## src/rtl/mod_addsub_arbiter_if.sv

```systemverilog
// One requester port of the add/sub arbiter: operand request, grant,
// result delivery and acknowledge.
interface mod_addsub_arbiter_if;
    logic       req;
    logic       s;
    logic [3:0] x;
    logic [3:0] y;
    logic       gnt;
    logic       done;
    logic [3:0] z;
    logic       ack;

    // Requester side drives the request and consumes the result
    modport master (
        output req, s, x, y, ack,
        input  gnt, done, z
    );

    // Arbiter side grants the request and returns the result
    modport slave (
        input  req, s, x, y, ack,
        output gnt, done, z
    );
endinterface

```

## src/rtl/mod_addsub_arbiter.sv

```systemverilog
// Round-robin sharing controller for a single 4-bit modular add/sub
// datapath. Two requesters take turns; operands are registered, the
// datapath settles for one cycle, and the result is held for the owner
// until it acknowledges.

// Combinational 4-bit modular adder/subtractor: s=0 adds, s=1 subtracts,
// both wrap modulo 16.
module CIRCUIT (
    input  logic       s,
    input  logic [3:0] x,
    input  logic [3:0] y,
    output logic [3:0] z
);
    assign z = s ? (x - y) : (x + y);
endmodule

module mod_addsub_arbiter (
    input  logic                 clk,
    input  logic                 rst,
    mod_addsub_arbiter_if.slave  a,
    mod_addsub_arbiter_if.slave  b,
    output logic                 busy,
    output logic [7:0]           op_count
);
    typedef enum logic [1:0] {
        IDLE,
        EXEC,
        RESP
    } state_t;

    // Owner encoding: 0 = port A, 1 = port B
    localparam logic OWNER_A = 1'b0;
    localparam logic OWNER_B = 1'b1;

    state_t     state;
    logic       owner;
    logic       last_owner;
    logic       op_s;
    logic [3:0] op_x;
    logic [3:0] op_y;
    logic [3:0] circ_z;
    logic       pick_b;
    logic       owner_ack;

    // B wins when it is the only requester, or on a tie when A was served last
    assign pick_b = b.req && (!a.req || (last_owner == OWNER_A));

    // Only the current owner's acknowledge can close the response phase
    assign owner_ack = (owner == OWNER_B) ? b.ack : a.ack;

    CIRCUIT u_circuit (
        .s (op_s),
        .x (op_x),
        .y (op_y),
        .z (circ_z)
    );

    // Arbitration FSM with all handshake outputs registered
    always_ff @(posedge clk or posedge rst) begin
        if (rst) begin
            state      <= IDLE;
            owner      <= OWNER_B;
            last_owner <= OWNER_B;
            op_s       <= 1'b0;
            op_x       <= 4'd0;
            op_y       <= 4'd0;
            a.gnt      <= 1'b0;
            a.done     <= 1'b0;
            a.z        <= 4'd0;
            b.gnt      <= 1'b0;
            b.done     <= 1'b0;
            b.z        <= 4'd0;
            busy       <= 1'b0;
            op_count   <= 8'd0;
        end else begin
            a.gnt <= 1'b0;
            b.gnt <= 1'b0;
            case (state)
                IDLE: begin
                    if (a.req || b.req) begin
                        owner <= pick_b;
                        if (pick_b) begin
                            op_s  <= b.s;
                            op_x  <= b.x;
                            op_y  <= b.y;
                            b.gnt <= 1'b1;
                        end else begin
                            op_s  <= a.s;
                            op_x  <= a.x;
                            op_y  <= a.y;
                            a.gnt <= 1'b1;
                        end
                        busy  <= 1'b1;
                        state <= EXEC;
                    end
                end
                EXEC: begin
                    if (owner == OWNER_B) begin
                        b.z    <= circ_z;
                        b.done <= 1'b1;
                    end else begin
                        a.z    <= circ_z;
                        a.done <= 1'b1;
                    end
                    state <= RESP;
                end
                RESP: begin
                    if (owner_ack) begin
                        a.done     <= 1'b0;
                        b.done     <= 1'b0;
                        last_owner <= owner;
                        op_count   <= op_count + 8'd1;
                        busy       <= 1'b0;
                        state      <= IDLE;
                    end
                end
                default: begin
                    state <= IDLE;
                end
            endcase
        end
    end
endmodule
```

## src/flat_wrapper.sv

```systemverilog
// flat-port wrapper written by rule: the top's interface ports become plain ports
module mod_addsub_arbiter_flat 
  (clk, rst, busy, op_count, a_req, a_s, a_x, a_y, a_ack, a_gnt, a_done, a_z, b_req, b_s, b_x, b_y, b_ack, b_gnt, b_done, b_z);
  mod_addsub_arbiter_if a_i ();
  mod_addsub_arbiter_if b_i ();
  input  logic clk;
  input  logic rst;
  output logic busy;
  output logic [7:0] op_count;
  input wire logic [$bits(a_i.req)-1:0] a_req;
  input wire logic [$bits(a_i.s)-1:0] a_s;
  input wire logic [$bits(a_i.x)-1:0] a_x;
  input wire logic [$bits(a_i.y)-1:0] a_y;
  input wire logic [$bits(a_i.ack)-1:0] a_ack;
  output wire logic [$bits(a_i.gnt)-1:0] a_gnt;
  output wire logic [$bits(a_i.done)-1:0] a_done;
  output wire logic [$bits(a_i.z)-1:0] a_z;
  input wire logic [$bits(b_i.req)-1:0] b_req;
  input wire logic [$bits(b_i.s)-1:0] b_s;
  input wire logic [$bits(b_i.x)-1:0] b_x;
  input wire logic [$bits(b_i.y)-1:0] b_y;
  input wire logic [$bits(b_i.ack)-1:0] b_ack;
  output wire logic [$bits(b_i.gnt)-1:0] b_gnt;
  output wire logic [$bits(b_i.done)-1:0] b_done;
  output wire logic [$bits(b_i.z)-1:0] b_z;
  assign a_i.req = a_req;
  assign a_i.s = a_s;
  assign a_i.x = a_x;
  assign a_i.y = a_y;
  assign a_i.ack = a_ack;
  assign a_gnt = a_i.gnt;
  assign a_done = a_i.done;
  assign a_z = a_i.z;
  assign b_i.req = b_req;
  assign b_i.s = b_s;
  assign b_i.x = b_x;
  assign b_i.y = b_y;
  assign b_i.ack = b_ack;
  assign b_gnt = b_i.gnt;
  assign b_done = b_i.done;
  assign b_z = b_i.z;
  mod_addsub_arbiter u_core (.clk(clk), .rst(rst), .a(a_i), .b(b_i), .busy(busy), .op_count(op_count));
endmodule
```

## config.mk

```make
export PLATFORM = asap7
export DESIGN_NAME = mod_addsub_arbiter_flat
export DESIGN_NICKNAME = d
export VERILOG_FILES = /design/src/rtl/mod_addsub_arbiter_if.sv /design/src/rtl/mod_addsub_arbiter.sv /design/src/flat_wrapper.sv
export SDC_FILE = /design/constraint.sdc
export NUM_CORES = 1
export LEC_CHECK = 0
export BUFFER_PORTS_ARGS = -buffer_cell BUFx4_ASAP7_75t_R
export CAP_MARGIN = 15
export CORE_ASPECT_RATIO = 1.2
export CORE_MARGIN = 1
export CORE_UTILIZATION = 35
export CORNER = BC
export CTS_CLUSTER_DIAMETER = 5
export DETAILED_ROUTE_END_ITERATION = 10
export SYNTH_ARGS = -nofsm -noshare
export SYNTH_HDL_FRONTEND = slang
export SYNTH_SLANG_ARGS = --single-unit
```

## constraint.sdc

```tcl
# times in ps, capacitances in fF
create_clock -name clk -period 250 [get_ports clk]
set_input_delay 62.5 -clock clk [delete_from_list [all_inputs] [get_ports clk]]
set_output_delay 62.5 -clock clk [all_outputs]
set_load 2 [all_outputs]
```

# == Word level (Yosys, flattened, before mapping) ==
# Index checks and enable logic that the tools add are counted.
# classes
addsub,3
n_eq_ne,6
mux,21
n_bitwise,2
n_reduce_logical,15
# op_table
op,n
two-way mux 1 bit,12
two-way mux 4 bit,3
AND reduction 2 bit,5
AND reduction 3 bit,3
adder 8 x 1 -> 8 bit (second input constant),1
!= test 2 x 1 -> 1 bit (second input constant),3
one-hot mux 1 bit (2 select lines),3
one-hot mux 2 bit (3 select lines),1
adder 4 bit,1
two-way mux 2 bit,2
nonzero test 2 bit,2
subtractor 4 bit,1
== test 2 x 1 -> 1 bit (second input constant),1
== test 2 bit (second input constant),1
logical NOT 2 bit,1
logical OR 1 bit,2
!= test 2 bit (second input constant),1
inverter 1 bit,2
logical AND 1 bit,1
logical NOT 1 bit,1
# totals
reg_bits,34
in_bits,24
out_inout_bits,21
wordCells,61

# == Longest topological paths before layout ==
# Gate-level depths: netlist of run 1.
# logic_depth
ltp_word,6
ltp_mapped,8
depth_no_buf,7

# == Modules after synthesis ==
# Synthesis of run 1 repeated with hierarchy kept, for this count alone.
# unflattened
hier_cells,176
hier_area_um2,25.880
# modules_own_cells
mod,instances,cells_per_inst,area_each_um2,seq_area_each_um2
mod_addsub_arbiter,1,157,23.765,12.889
CIRCUIT,1,19,2.114,0.000

# == Worst setup path before layout of run 1 ==
# No wires, ideal clock.
# synth_timing
kind,register to register
start,reg u_core.op_y[0]
end,reg u_core.b.z[2] (netlist name)
setup_ps,14.7
arrival_ps,193.7
t_required_ps,235.3
path_slack_ps,41.6
path_stages_with_launch,9
n_path_buf,1
synth_period_minus_slack_ps,208.4
path_cell_list,DFFASRHQNx1 > BUFx6f > INVx1 > AND2x2 > XNOR2x2 > FAx1 > XNOR2x2 > XNOR2x2 > OA21x2
# synth_between
elab_chain_len,2
word_cells_on_any_way,3
classes_between,2 x add/sub; 1 x mux
# synth_rtl
item,line,text
start: declaration,mod_addsub_arbiter.sv:40,logic [3:0] op_y;
start signal: assignment,mod_addsub_arbiter.sv:85,op_y <= b.y;
start signal: assignment,mod_addsub_arbiter.sv:90,op_y <= a.y;
adder 4 bit or subtractor 4 bit (tied branches),mod_addsub_arbiter.sv:14,assign z = s ? (x - y) : (x + y);
two-way mux 4 bit *,mod_addsub_arbiter.sv:14,
# Mark *: on every way between the ends. The rest lies on a longest branch, timed or not.
# A chain may end at the register's enable or synchronous reset.

# == Worst setup path after layout of run 1 ==
# layout_timing
start,reg u_core.op_y[0]
end,reg u_core.b.z[2] (netlist name)
# layout_between
elab_chain_len,2
word_cells_on_any_way,3
classes_between,2 x add/sub; 1 x mux
# layout_rtl
item,line
adder 4 bit or subtractor 4 bit (tied branches),mod_addsub_arbiter.sv:14
two-way mux 4 bit *,mod_addsub_arbiter.sv:14
# Marked as above.

==> results of run 1 <==
==> flip-flops by register name, summed over array words and instances (netlist names) <==
name,count
u_core.op_count,8
u_core.a.z,4
u_core.b.z,4
u_core.op_x,4
u_core.op_y,4
u_core.state,2
u_core.a.done,1
u_core.a.gnt,1
u_core.b.done,1
u_core.b.gnt,1
u_core.busy,1
u_core.last_owner,1
u_core.op_s,1
u_core.owner,1
==> path summary, 6_finish.rpt <==
kind,cells past startpoint,endpoint,slack [ps]
max,7,u_core.b.z[2],48
min,1,u_core.b.done,38
max reg2reg,7,u_core.b.z[2],48
min reg2reg,1,u_core.b.done,38
max in group asynchronous,3,u_core.a.z[1],138
min in group asynchronous,2,u_core.op_count[2],53
==> placed cells by master (no fill, tap or decap), types with 5 or more instances in the layout <==
| cell | n |
|---|---|
| TIEHIx1 | 34 |
| OA211x2 | 10 |
| BUFx2 | 5 |
| NOR2x1 | 5 |
| OA21x2 | 9 |
| DFFASRHQNx1 | 34 |
| INVx1 | 38 |
| BUFx4 | 44 |
| OAI21x1 | 6 |
| XNOR2x2 | 10 |
| NAND2x1 | 21 |
| AND2x2 | 7 |
| AO21x1 | 7 |
| OR3x1 | 5 |
| AOI21x1 | 11 |
==> report_power, final <==
part,switching [mW],internal (mW),total (mW)
logic,0.338,0.411,0.749
registers,0.0957,0.336,0.432
clock network,0.0711,0.0492,0.120
total,0.505,0.796,1.30
==> cells by family (layout without fill, tap and decap cells) <==
kind of cell	Yosys count	count (layout)	share of synthesized area, %
adder cells (fa/ha/maj)	1	1	0.711
XOR/XNOR	13	13	7.36
AO/OA/AOI/OAI	48	48	19.3
flip-flops	34	34	44.9
other	1	34	0.152
AND/OR/NAND/NOR	56	56	18.3
buffers and inverters	50	98	9.19
==> through the flow <==
stage	utilization, %	total power, mW	hold WS, ps	instance area [µm²]
finish	46.5	1.30	38.2	37.1
CTS	46.5	1.31	38.6	37.1
global route	46.5	1.36	39.3	37.1
detailed placement	45.6	1.20	38.5	36.4
floorplan	-	1.06	37.1	30.2
global placement	45.6	1.19	38.3	36.4
==> per-layer routing <==
| metal | share of wire, % | vias up | wire (µm) |
|---|---|---|---|
| M7 | 0 | - | 0 |
| M2 | 39 | 976 | 173 |
| M5 | 5.4 | 0 | 24 |
| M3 | 49 | 56 | 219 |
| M1 | - | 772 | - |
| M4 | 6.3 | 21 | 28 |
| M6 | 0 | 0 | 0 |
==> cell type report <==
type,count,share of cell area [%]
Tap cell,72,5.66
Sequential cell,34,34.7
Tie cell,34,4.01
Multi-Input combinational cell,118,35.4
Clock buffer,6,1.45
Timing Repair Buffer,48,13.2
Clock inverter,2,0.393
Inverter,42,5.11
==> worst max-delay path: stages (launching register included) <==
cell,delay (ps)
DFFASRHQNx1,46
INVx1,14
AND2x2,19
XNOR2x2,27
FAx1,17
XNOR2x2,29
XNOR2x2,21
OA21x2,15
==> impl_metrics.env, run 1 <==
export IMPL_status="finished clean"
export IMPL_cts_tree="done"
export IMPL_die_h_um=11.9
export IMPL_dp_hpwl_um=372
export IMPL_cp_start_kind="register"
export IMPL_drt_iter0_drc=30
export IMPL_final_layout_size_suffix_gt1_share_pct=38.4
export IMPL_synthTopCellsByArea="DFFASRHQNx1 (45%), NAND2x1 (6.4%), INVx1 (5.8%)"
export IMPL_maxSlewHeadroom_pct=62.5
export IMPL_synthArstFlopShare_pct=100
export IMPL_maxCapViolations=0
export IMPL_r2r_start="u_core.op_y[0]"
export IMPL_hp_class="register to register"
export IMPL_cts_resized=0
export IMPL_clk_pin_slew_ps=24
export IMPL_finalWirelength_um=445
export IMPL_m2_usage_pct=9.61
export IMPL_arrival_ps=227
export IMPL_vias_per_cell=5.13
export IMPL_synth_common_cells="INVx1 (38), DFFASRHQNx1 (34), NAND2x1 (21), AOI21x1 (11)"
export IMPL_placementRows=36
export IMPL_io_pins=45
export IMPL_synth_seq_cells=34
export IMPL_core_area_um2=79.8
export IMPL_drc=0
export IMPL_mappedNetlistArea_um2=28.7
export IMPL_avgSynthCellArea_um2=0.141
export IMPL_routed_via_count=1825
export IMPL_clock_sinks=34
export IMPL_grt_pass1_wl_um=764
export IMPL_start_util_pct=36.0
export IMPL_finalSetupTns_ps=0
export IMPL_worst_pin_slew_ps=120
export IMPL_fin_worst_skew_ps=3.33
export IMPL_syn2layout_area_growth_pct=29.2
export IMPL_yosys_area_top_type_share_pct=44.9
export IMPL_drv_slew=0
export IMPL_fin_cells=356
export IMPL_dp_slack_ps=44.2
export IMPL_p_leak_nw=19.2
export IMPL_postCtsSetupBuffers=0
export IMPL_ys_flop_type="DFFASRHQNx1"
export IMPL_top_usage_layer="M3"
export IMPL_rsz0062_at_grt="false"
export IMPL_period_needed_ps=202
export IMPL_p_per_area_mw_per_mm2=35100
export IMPL_worstPathRequired_ps=274
export IMPL_grt_usage_pct=4.77
export IMPL_hp_start="u_core.b.done"
export IMPL_max_freq_ghz=4.94
export IMPL_cts_buffers=5
export IMPL_multi_input_area_um2=13.1
export IMPL_fin_ws_ps=47.5
export IMPL_num_antenna_cells=0
export IMPL_grt_pass1_vias=1830
export IMPL_period_share_pct=81.0
export IMPL_cts_max_path_buffers=2
export IMPL_fp_dieArea_um2=122
export IMPL_synth_cell_types=32
export IMPL_num_nets_final=308
export IMPL_antenna_left=0
export IMPL_grt_overflow=0
export IMPL_h_tree_depth=2
export IMPL_holdBufCountCts=0
export IMPL_gp_congestion=0.502
export IMPL_crit_type="register to register"
export IMPL_use_m4_pct=2.04
export IMPL_cts_root_buffer_cell="BUFx2"
export IMPL_portBuffers=44
export IMPL_setup_violations_final=0
export IMPL_crit_start="u_core.op_y[0]"
export IMPL_synthCells=203
export IMPL_die_w_um=10.3
export IMPL_regArea_um2=12.9
export IMPL_avgRoutedWirePerCell_um=1.25
export IMPL_use_m3_pct=9.89
export IMPL_grt_max_degree=21
export IMPL_ys_warnings_count=1
export IMPL_fill_cells=444
export IMPL_post_place_cells=348
export IMPL_yosysMostFrequentCell="INVx1"
export IMPL_critPathCaptureType="register"
export IMPL_crit_fanout=3
export IMPL_seq_area_frac_synth_pct=44.9
export IMPL_peakVddDrop_mv=6.29
export IMPL_clkLatencyLatePin_ps=38
export IMPL_hold_viol_final=0
export IMPL_yosysTopAreaCell="DFFASRHQNx1"
export IMPL_firstDrtPassIters=2
Power figures use the tool's default switching activity.
==> run 2, diff against run 1 <==
- clock period: 250 -> 170 ps (I/O delays scaled with it)
==> run 2 against run 1 <==
  * The flow now finishes with violations (setup timing)
  * Die area is the same
  * Worst setup slack lost 76 ps
  * Final cell count grew 7.3%
  * Clock-buffer cell count grew 2
  * Worst hold slack lost 25 ps
  * Global-route usage grew 0.27 points
  * Sequential power grew 41%
==> impl_metrics.env, run 2 (synthesized netlist as in run 1, its figures left out) <==
export IMPL_status="finished with violations"
export IMPL_violations="setup timing"
export IMPL_placementRows=36
export IMPL_fin_worst_skew_ps=4.27
export IMPL_start_util_pct=36.0
export IMPL_core_area_um2=79.8
export IMPL_crit_fanout=2
export IMPL_num_antenna_cells=0
export IMPL_fin_cells=382
export IMPL_final_common_cell="BUFx4"
export IMPL_clk_pin_slew_ps=25
export IMPL_h_tree_depth=2
export IMPL_cts_max_path_buffers=2
export IMPL_period_share_pct=116
export IMPL_cp_start_kind="register"
export IMPL_cts_buffers=5
export IMPL_peakVddDrop_mv=9.04
export IMPL_reg2reg_to="u_core.b.z[2]"
export IMPL_worst_pin_slew_ps=62.4
export IMPL_avgRoutedWirePerCell_um=1.25
export IMPL_antenna_left=0
export IMPL_fp_dieArea_um2=122
export IMPL_cts_root_buffer_cell="BUFx2"
export IMPL_grt_usage_pct=5.04
export IMPL_max_freq_ghz=5.05
export IMPL_drc=0
export IMPL_largest_reg_flops=8
export IMPL_critPathCaptureType="register"
export IMPL_worstSetupEndpoint="u_core.b.z[2]"
export IMPL_p_per_area_mw_per_mm2=53600
export IMPL_rsz0062_at_grt="true"
export IMPL_dp_hpwl_um=386
export IMPL_clkLatencyLatePin_ps=39
export IMPL_final_cell_mix="BUFx4 (44), INVx1 (37), DFFASRHQNx1 (34), TIEHIx1 (34), BUFx3 (26)"
export IMPL_period_needed_ps=198
export IMPL_crit_start="u_core.op_y[0]"
export IMPL_finalSetupTns_ps=-87.6
export IMPL_gp_congestion=0.522
export IMPL_vias_per_cell=5.21
export IMPL_grt_pass1_wl_um=799
export IMPL_finalWirelength_um=476
export IMPL_worstPathRequired_ps=194
export IMPL_final_layout_size_suffix_gt1_share_pct=45.2
export IMPL_portBuffers=44
export IMPL_grt_pass1_vias=1908
export IMPL_grt_overflow=0
export IMPL_syn2layout_area_growth_pct=39.7
export IMPL_drv_slew=0
export IMPL_r2r_cells=7
export IMPL_firstDrtPassIters=2
export IMPL_r2r_start="u_core.op_y[0]"
export IMPL_hold_viol_final=0
export IMPL_largest_register="u_core.op_count"
export IMPL_rrSetupSlack_ps=-28
export IMPL_hp_class="input pin to asynchronous set/reset pin"
export IMPL_maxSlewHeadroom_pct=80.5
export IMPL_cts_tree="done"
export IMPL_clock_sinks=34
export IMPL_maxCapViolations=0
export IMPL_drt_iter0_drc=33
export IMPL_crit_type="register to register"
export IMPL_p_leak_nw=22.2
export IMPL_routed_via_count=1992
export IMPL_num_nets_final=334
export IMPL_placed_area_um2=38.2
export IMPL_finalInstanceArea_um2=40.1
export IMPL_die_w_um=10.3
export IMPL_dp_slack_ps=-26.8
export IMPL_arrival_ps=222
export IMPL_fin_ws_ps=-28.0
export IMPL_die_h_um=11.9
export IMPL_post_place_cells=366
export IMPL_setup_violations_final=6
export IMPL_grt_max_degree=30
export IMPL_io_pins=45
[run 2: layer usage]
layer | up-vias | track usage [%] | wire length (µm)
M7 | - | 0 | 0
M6 | 0 | 0 | 0
M5 | 0 | 2.23 | 21
M4 | 23 | 2.27 | 39
M3 | 81 | 10.0 | 227
M2 | 1064 | 10.2 | 187
M1 | 824 | - | -
[run 2: area by class of cell]
cell class / instances / area [µm²]
fill: 425 / 39.7
multi-input combinational: 118 / 13.5
sequential: 34 / 12.9
timing repair buffer: 74 / 7.35
tap: 72 / 2.10
inverter: 42 / 1.94
tie: 34 / 1.49
clock buffer: 8 / 0.846
[run 2: worst min path at each step]
stage,slack (ps),cells past startpoint,to
after floorplan,37,1,u_core.a.done
final,13,2,u_core.op_count[1]
after global placement,38,1,u_core.a.done
after global routing,13,2,u_core.op_count[2]
after detailed placement,39,1,u_core.b.done
after CTS,15,2,u_core.op_count[1]
[run 2: what timing repair did]
| action | in CTS | in global routing |
|---|---|---|
| setup buffers | 5 | 3 |
| hold buffers | 0 | 0 |
| cloned | 0 | 0 |
| setup endpoints to repair | 9 | 12 |
| gates resized for setup | 3 | 1 |
| pin swaps | 13 | 6 |
[run 2: worst max-delay path, cell delays in order (launching register included)]
cell	delay [ps]
DFFASRHQNx1	53
INVx4	8
AND2x4	15
XNOR2x2	26
FAx1	18
XNOR2x2	28
XNOR2x2	21
OA21x2	16
[run 2: where the power goes]
| group | internal, mW | total (mW) | switching (mW) | leakage [nW] |
|---|---|---|---|---|
| combinational | 0.747 | 1.33 | 0.581 | 17.5 |
| sequential | 0.495 | 0.610 | 0.115 | 4.02 |
| clock | 0.113 | 0.212 | 0.0991 | 0.641 |
[run 2: stage by stage]
stage	util [%]	power (mW)	hold slack (ps)
finish	50.3	2.15	13.4
detailed placement	47.9	1.88	38.9
global route	50.3	2.23	13.1
floorplan	-	1.56	37.1
CTS	49.8	2.14	14.7
global placement	47.9	1.87	38.3
==> run 3, diff against run 2 <==
- RECOVER_POWER: unset -> 50
- TNS_END_PERCENT: unset -> 20
==> run 3 against run 2 <==
  * The run still ends with setup timing unresolved
  * Sequential cell count did not move
  * Global-route usage hardly changed
  * Non-clock buffer count decreased by 5
  * Core utilization down 0.93 points
  * Final cell count fell by 1.3%
  * Worst hold slack improved by 7.0 ps
  * Worst setup slack worse by 0.29 ps
  * Wire length down 2.1%
  * Critical path type unchanged
  * Highest routed layer unchanged
==> impl_metrics.env, run 3 (synthesized netlist as in run 1, its figures left out) <==
export IMPL_cts_root_buffer_cell="BUFx2"
export IMPL_num_antenna_cells=0
export IMPL_power_mw=2.08
export IMPL_maxCapViolations=0
export IMPL_worst_pin_slew_ps=71.1
export IMPL_largest_register="u_core.op_count"
export IMPL_final_common_cell="BUFx4"
export IMPL_io_pins=45
export IMPL_clkLatencyLatePin_ps=38
export IMPL_portBuffers=44
export IMPL_slowest_stage="DFFASRHQNx1"
export IMPL_grt_pass1_wl_um=809
export IMPL_vias_per_cell=5.10
export IMPL_core_area_um2=79.8
export IMPL_syn2layout_area_growth_pct=37.1
export IMPL_grt_overflow=0
export IMPL_dp_hpwl_um=395
export IMPL_maxSlewHeadroom_pct=77.8
export IMPL_largest_reg_flops=8
export IMPL_rsz0062_at_grt="true"
export IMPL_whs_ps=20.4
export IMPL_placementRows=36
export IMPL_final_cell_mix="BUFx4 (43), INVx1 (36), DFFASRHQNx1 (34), TIEHIx1 (34), BUFx3 (21)"
export IMPL_firstDrtPassIters=3
export IMPL_crit_fanout=2
export IMPL_post_place_cells=369
export IMPL_die_h_um=11.9
export IMPL_h_tree_depth=2
export IMPL_finalInstanceArea_um2=39.4
export IMPL_period_share_pct=117
export IMPL_cp_start_kind="register"
export IMPL_violations="setup timing"
export IMPL_placed_area_um2=38.3
export IMPL_drv_slew=0
export IMPL_postCtsSetupBuffers=0
export IMPL_gp_congestion=0.493
export IMPL_path_cells="INVx4, AND2x4, XNOR2x2, FAx1, XNOR2x2, XNOR2x2, OA21x2"
export IMPL_finalSetupTns_ps=-113
export IMPL_clk_pin_slew_ps=23
export IMPL_slowest_delay_ps=53
export IMPL_max_freq_ghz=5.04
export IMPL_r2r_cells=7
export IMPL_start_util_pct=36.0
export IMPL_grt_pass1_vias=1896
export IMPL_fin_cells=377
export IMPL_arrival_ps=223
export IMPL_fin_worst_skew_ps=3.52
export IMPL_cts_buffers=5
export IMPL_drc=0
export IMPL_worst_path_most_repeated_cell="XNOR2x2"
export IMPL_fp_dieArea_um2=122
export IMPL_avgRoutedWirePerCell_um=1.24
export IMPL_clock_sinks=34
export IMPL_cts_tree="done"
export IMPL_grt_usage_pct=5.07
export IMPL_p_per_area_mw_per_mm2=52800
export IMPL_die_w_um=10.3
export IMPL_cts_max_path_buffers=2
export IMPL_fin_ws_ps=-28.3
export IMPL_period_needed_ps=198
export IMPL_p_leak_nw=21.4
export IMPL_worstPathRequired_ps=194
export IMPL_hold_viol_final=0
export IMPL_crit_type="register to register"
export IMPL_holdBufCountCts=0
export IMPL_peakVddDrop_mv=11.3
export IMPL_status="finished with violations"
export IMPL_multi_input_area_um2=13.4
export IMPL_grt_max_degree=21
export IMPL_routed_via_count=1924
export IMPL_setup_violations_final=7
export IMPL_fill_cells=421
export IMPL_regArea_um2=12.9
export IMPL_antenna_left=0
export IMPL_num_nets_final=329
export IMPL_drt_iter0_drc=41
export IMPL_final_layout_size_suffix_gt1_share_pct=43.9
export IMPL_critPathCaptureType="register"
export IMPL_finalWirelength_um=466
export IMPL_hp_class="input pin to asynchronous set/reset pin"
==> run 3: cell count changes in the layout (fill, tap and decap cells not counted), sizes merged <==
cell / delta
BUF: -5
==> run 3: critical path, delay by kind of cell (launching register included) <==
family                   cells  cell delay [ps]
buffers and inverters        1                8
AND/OR/NAND/NOR              1               15
flip-flops                   1               53
XOR/XNOR                     3               76
AO/OA/AOI/OAI                1               16
adder cells (fa/ha/maj)      1               17
==> run 3: path summary, 6_finish.rpt <==
| path | slack (ps) | start | to |
|---|---|---|---|
| worst max-delay path | -28 | u_core.op_y[0] | u_core.b.z[2] |
| worst min-delay path | 20 | rst | u_core.op_count[7] |
| worst max register to register | -28 | u_core.op_y[0] | u_core.b.z[2] |
| worst min register to register | 38 | u_core.b.done | u_core.b.done |
| max in group asynchronous | 91 | rst | u_core.a.z[1] |
| min in group clk | 27 | b_req | u_core.state[0] |
==> run 3: what timing repair did <==
item                       4_1_cts  5_1_grt
gates cloned                     0        0
resized for setup                3        1
pin swaps                        6        4
setup endpoints to repair       11       12
==> run 3: power by group <==
| group | total (mW) | internal, mW | leakage [nW] | switching (mW) |
|---|---|---|---|---|
| sequential | 0.613 | 0.494 | 4.02 | 0.119 |
| clock | 0.213 | 0.113 | 0.641 | 0.100 |
| combinational | 1.25 | 0.694 | 16.7 | 0.556 |
| total | 2.08 | 1.30 | 21.4 | 0.775 |
==> run 3: layout make-up <==
class                   count  share of cell area, %
multi-input cells         118                   34.0
flip-flops and latches     34                   32.8
repair buffers             69                   17.0
well taps                  72                   5.34
inverters                  42                   4.96
tie cells                  34                   3.78
clock buffers               8                   2.15
==> run 3: layer usage <==
layer / up-vias / part of all wire (%) / routed length [µm] / GRT usage (%)
M7: - / 0 / 0 / 0
M6: 0 / 0 / 0 / 0
M5: 0 / 4.7 / 22 / 1.71
M4: 20 / 6.0 / 28 / 1.91
M3: 68 / 47 / 221 / 10.4
M2: 1020 / 41 / 193 / 10.7
M1: 816 / - / - / -
==> run 3: stage by stage <==
stage	setup slack (ps)	util [%]
2_1_floorplan	-33.2	-
3_3_place_gp	-25.1	48.1
3_5_place_dp	-26.8	48.1
4_1_cts	-28.4	49.4
5_1_grt	-32.8	49.3
6_report	-28.3	49.3
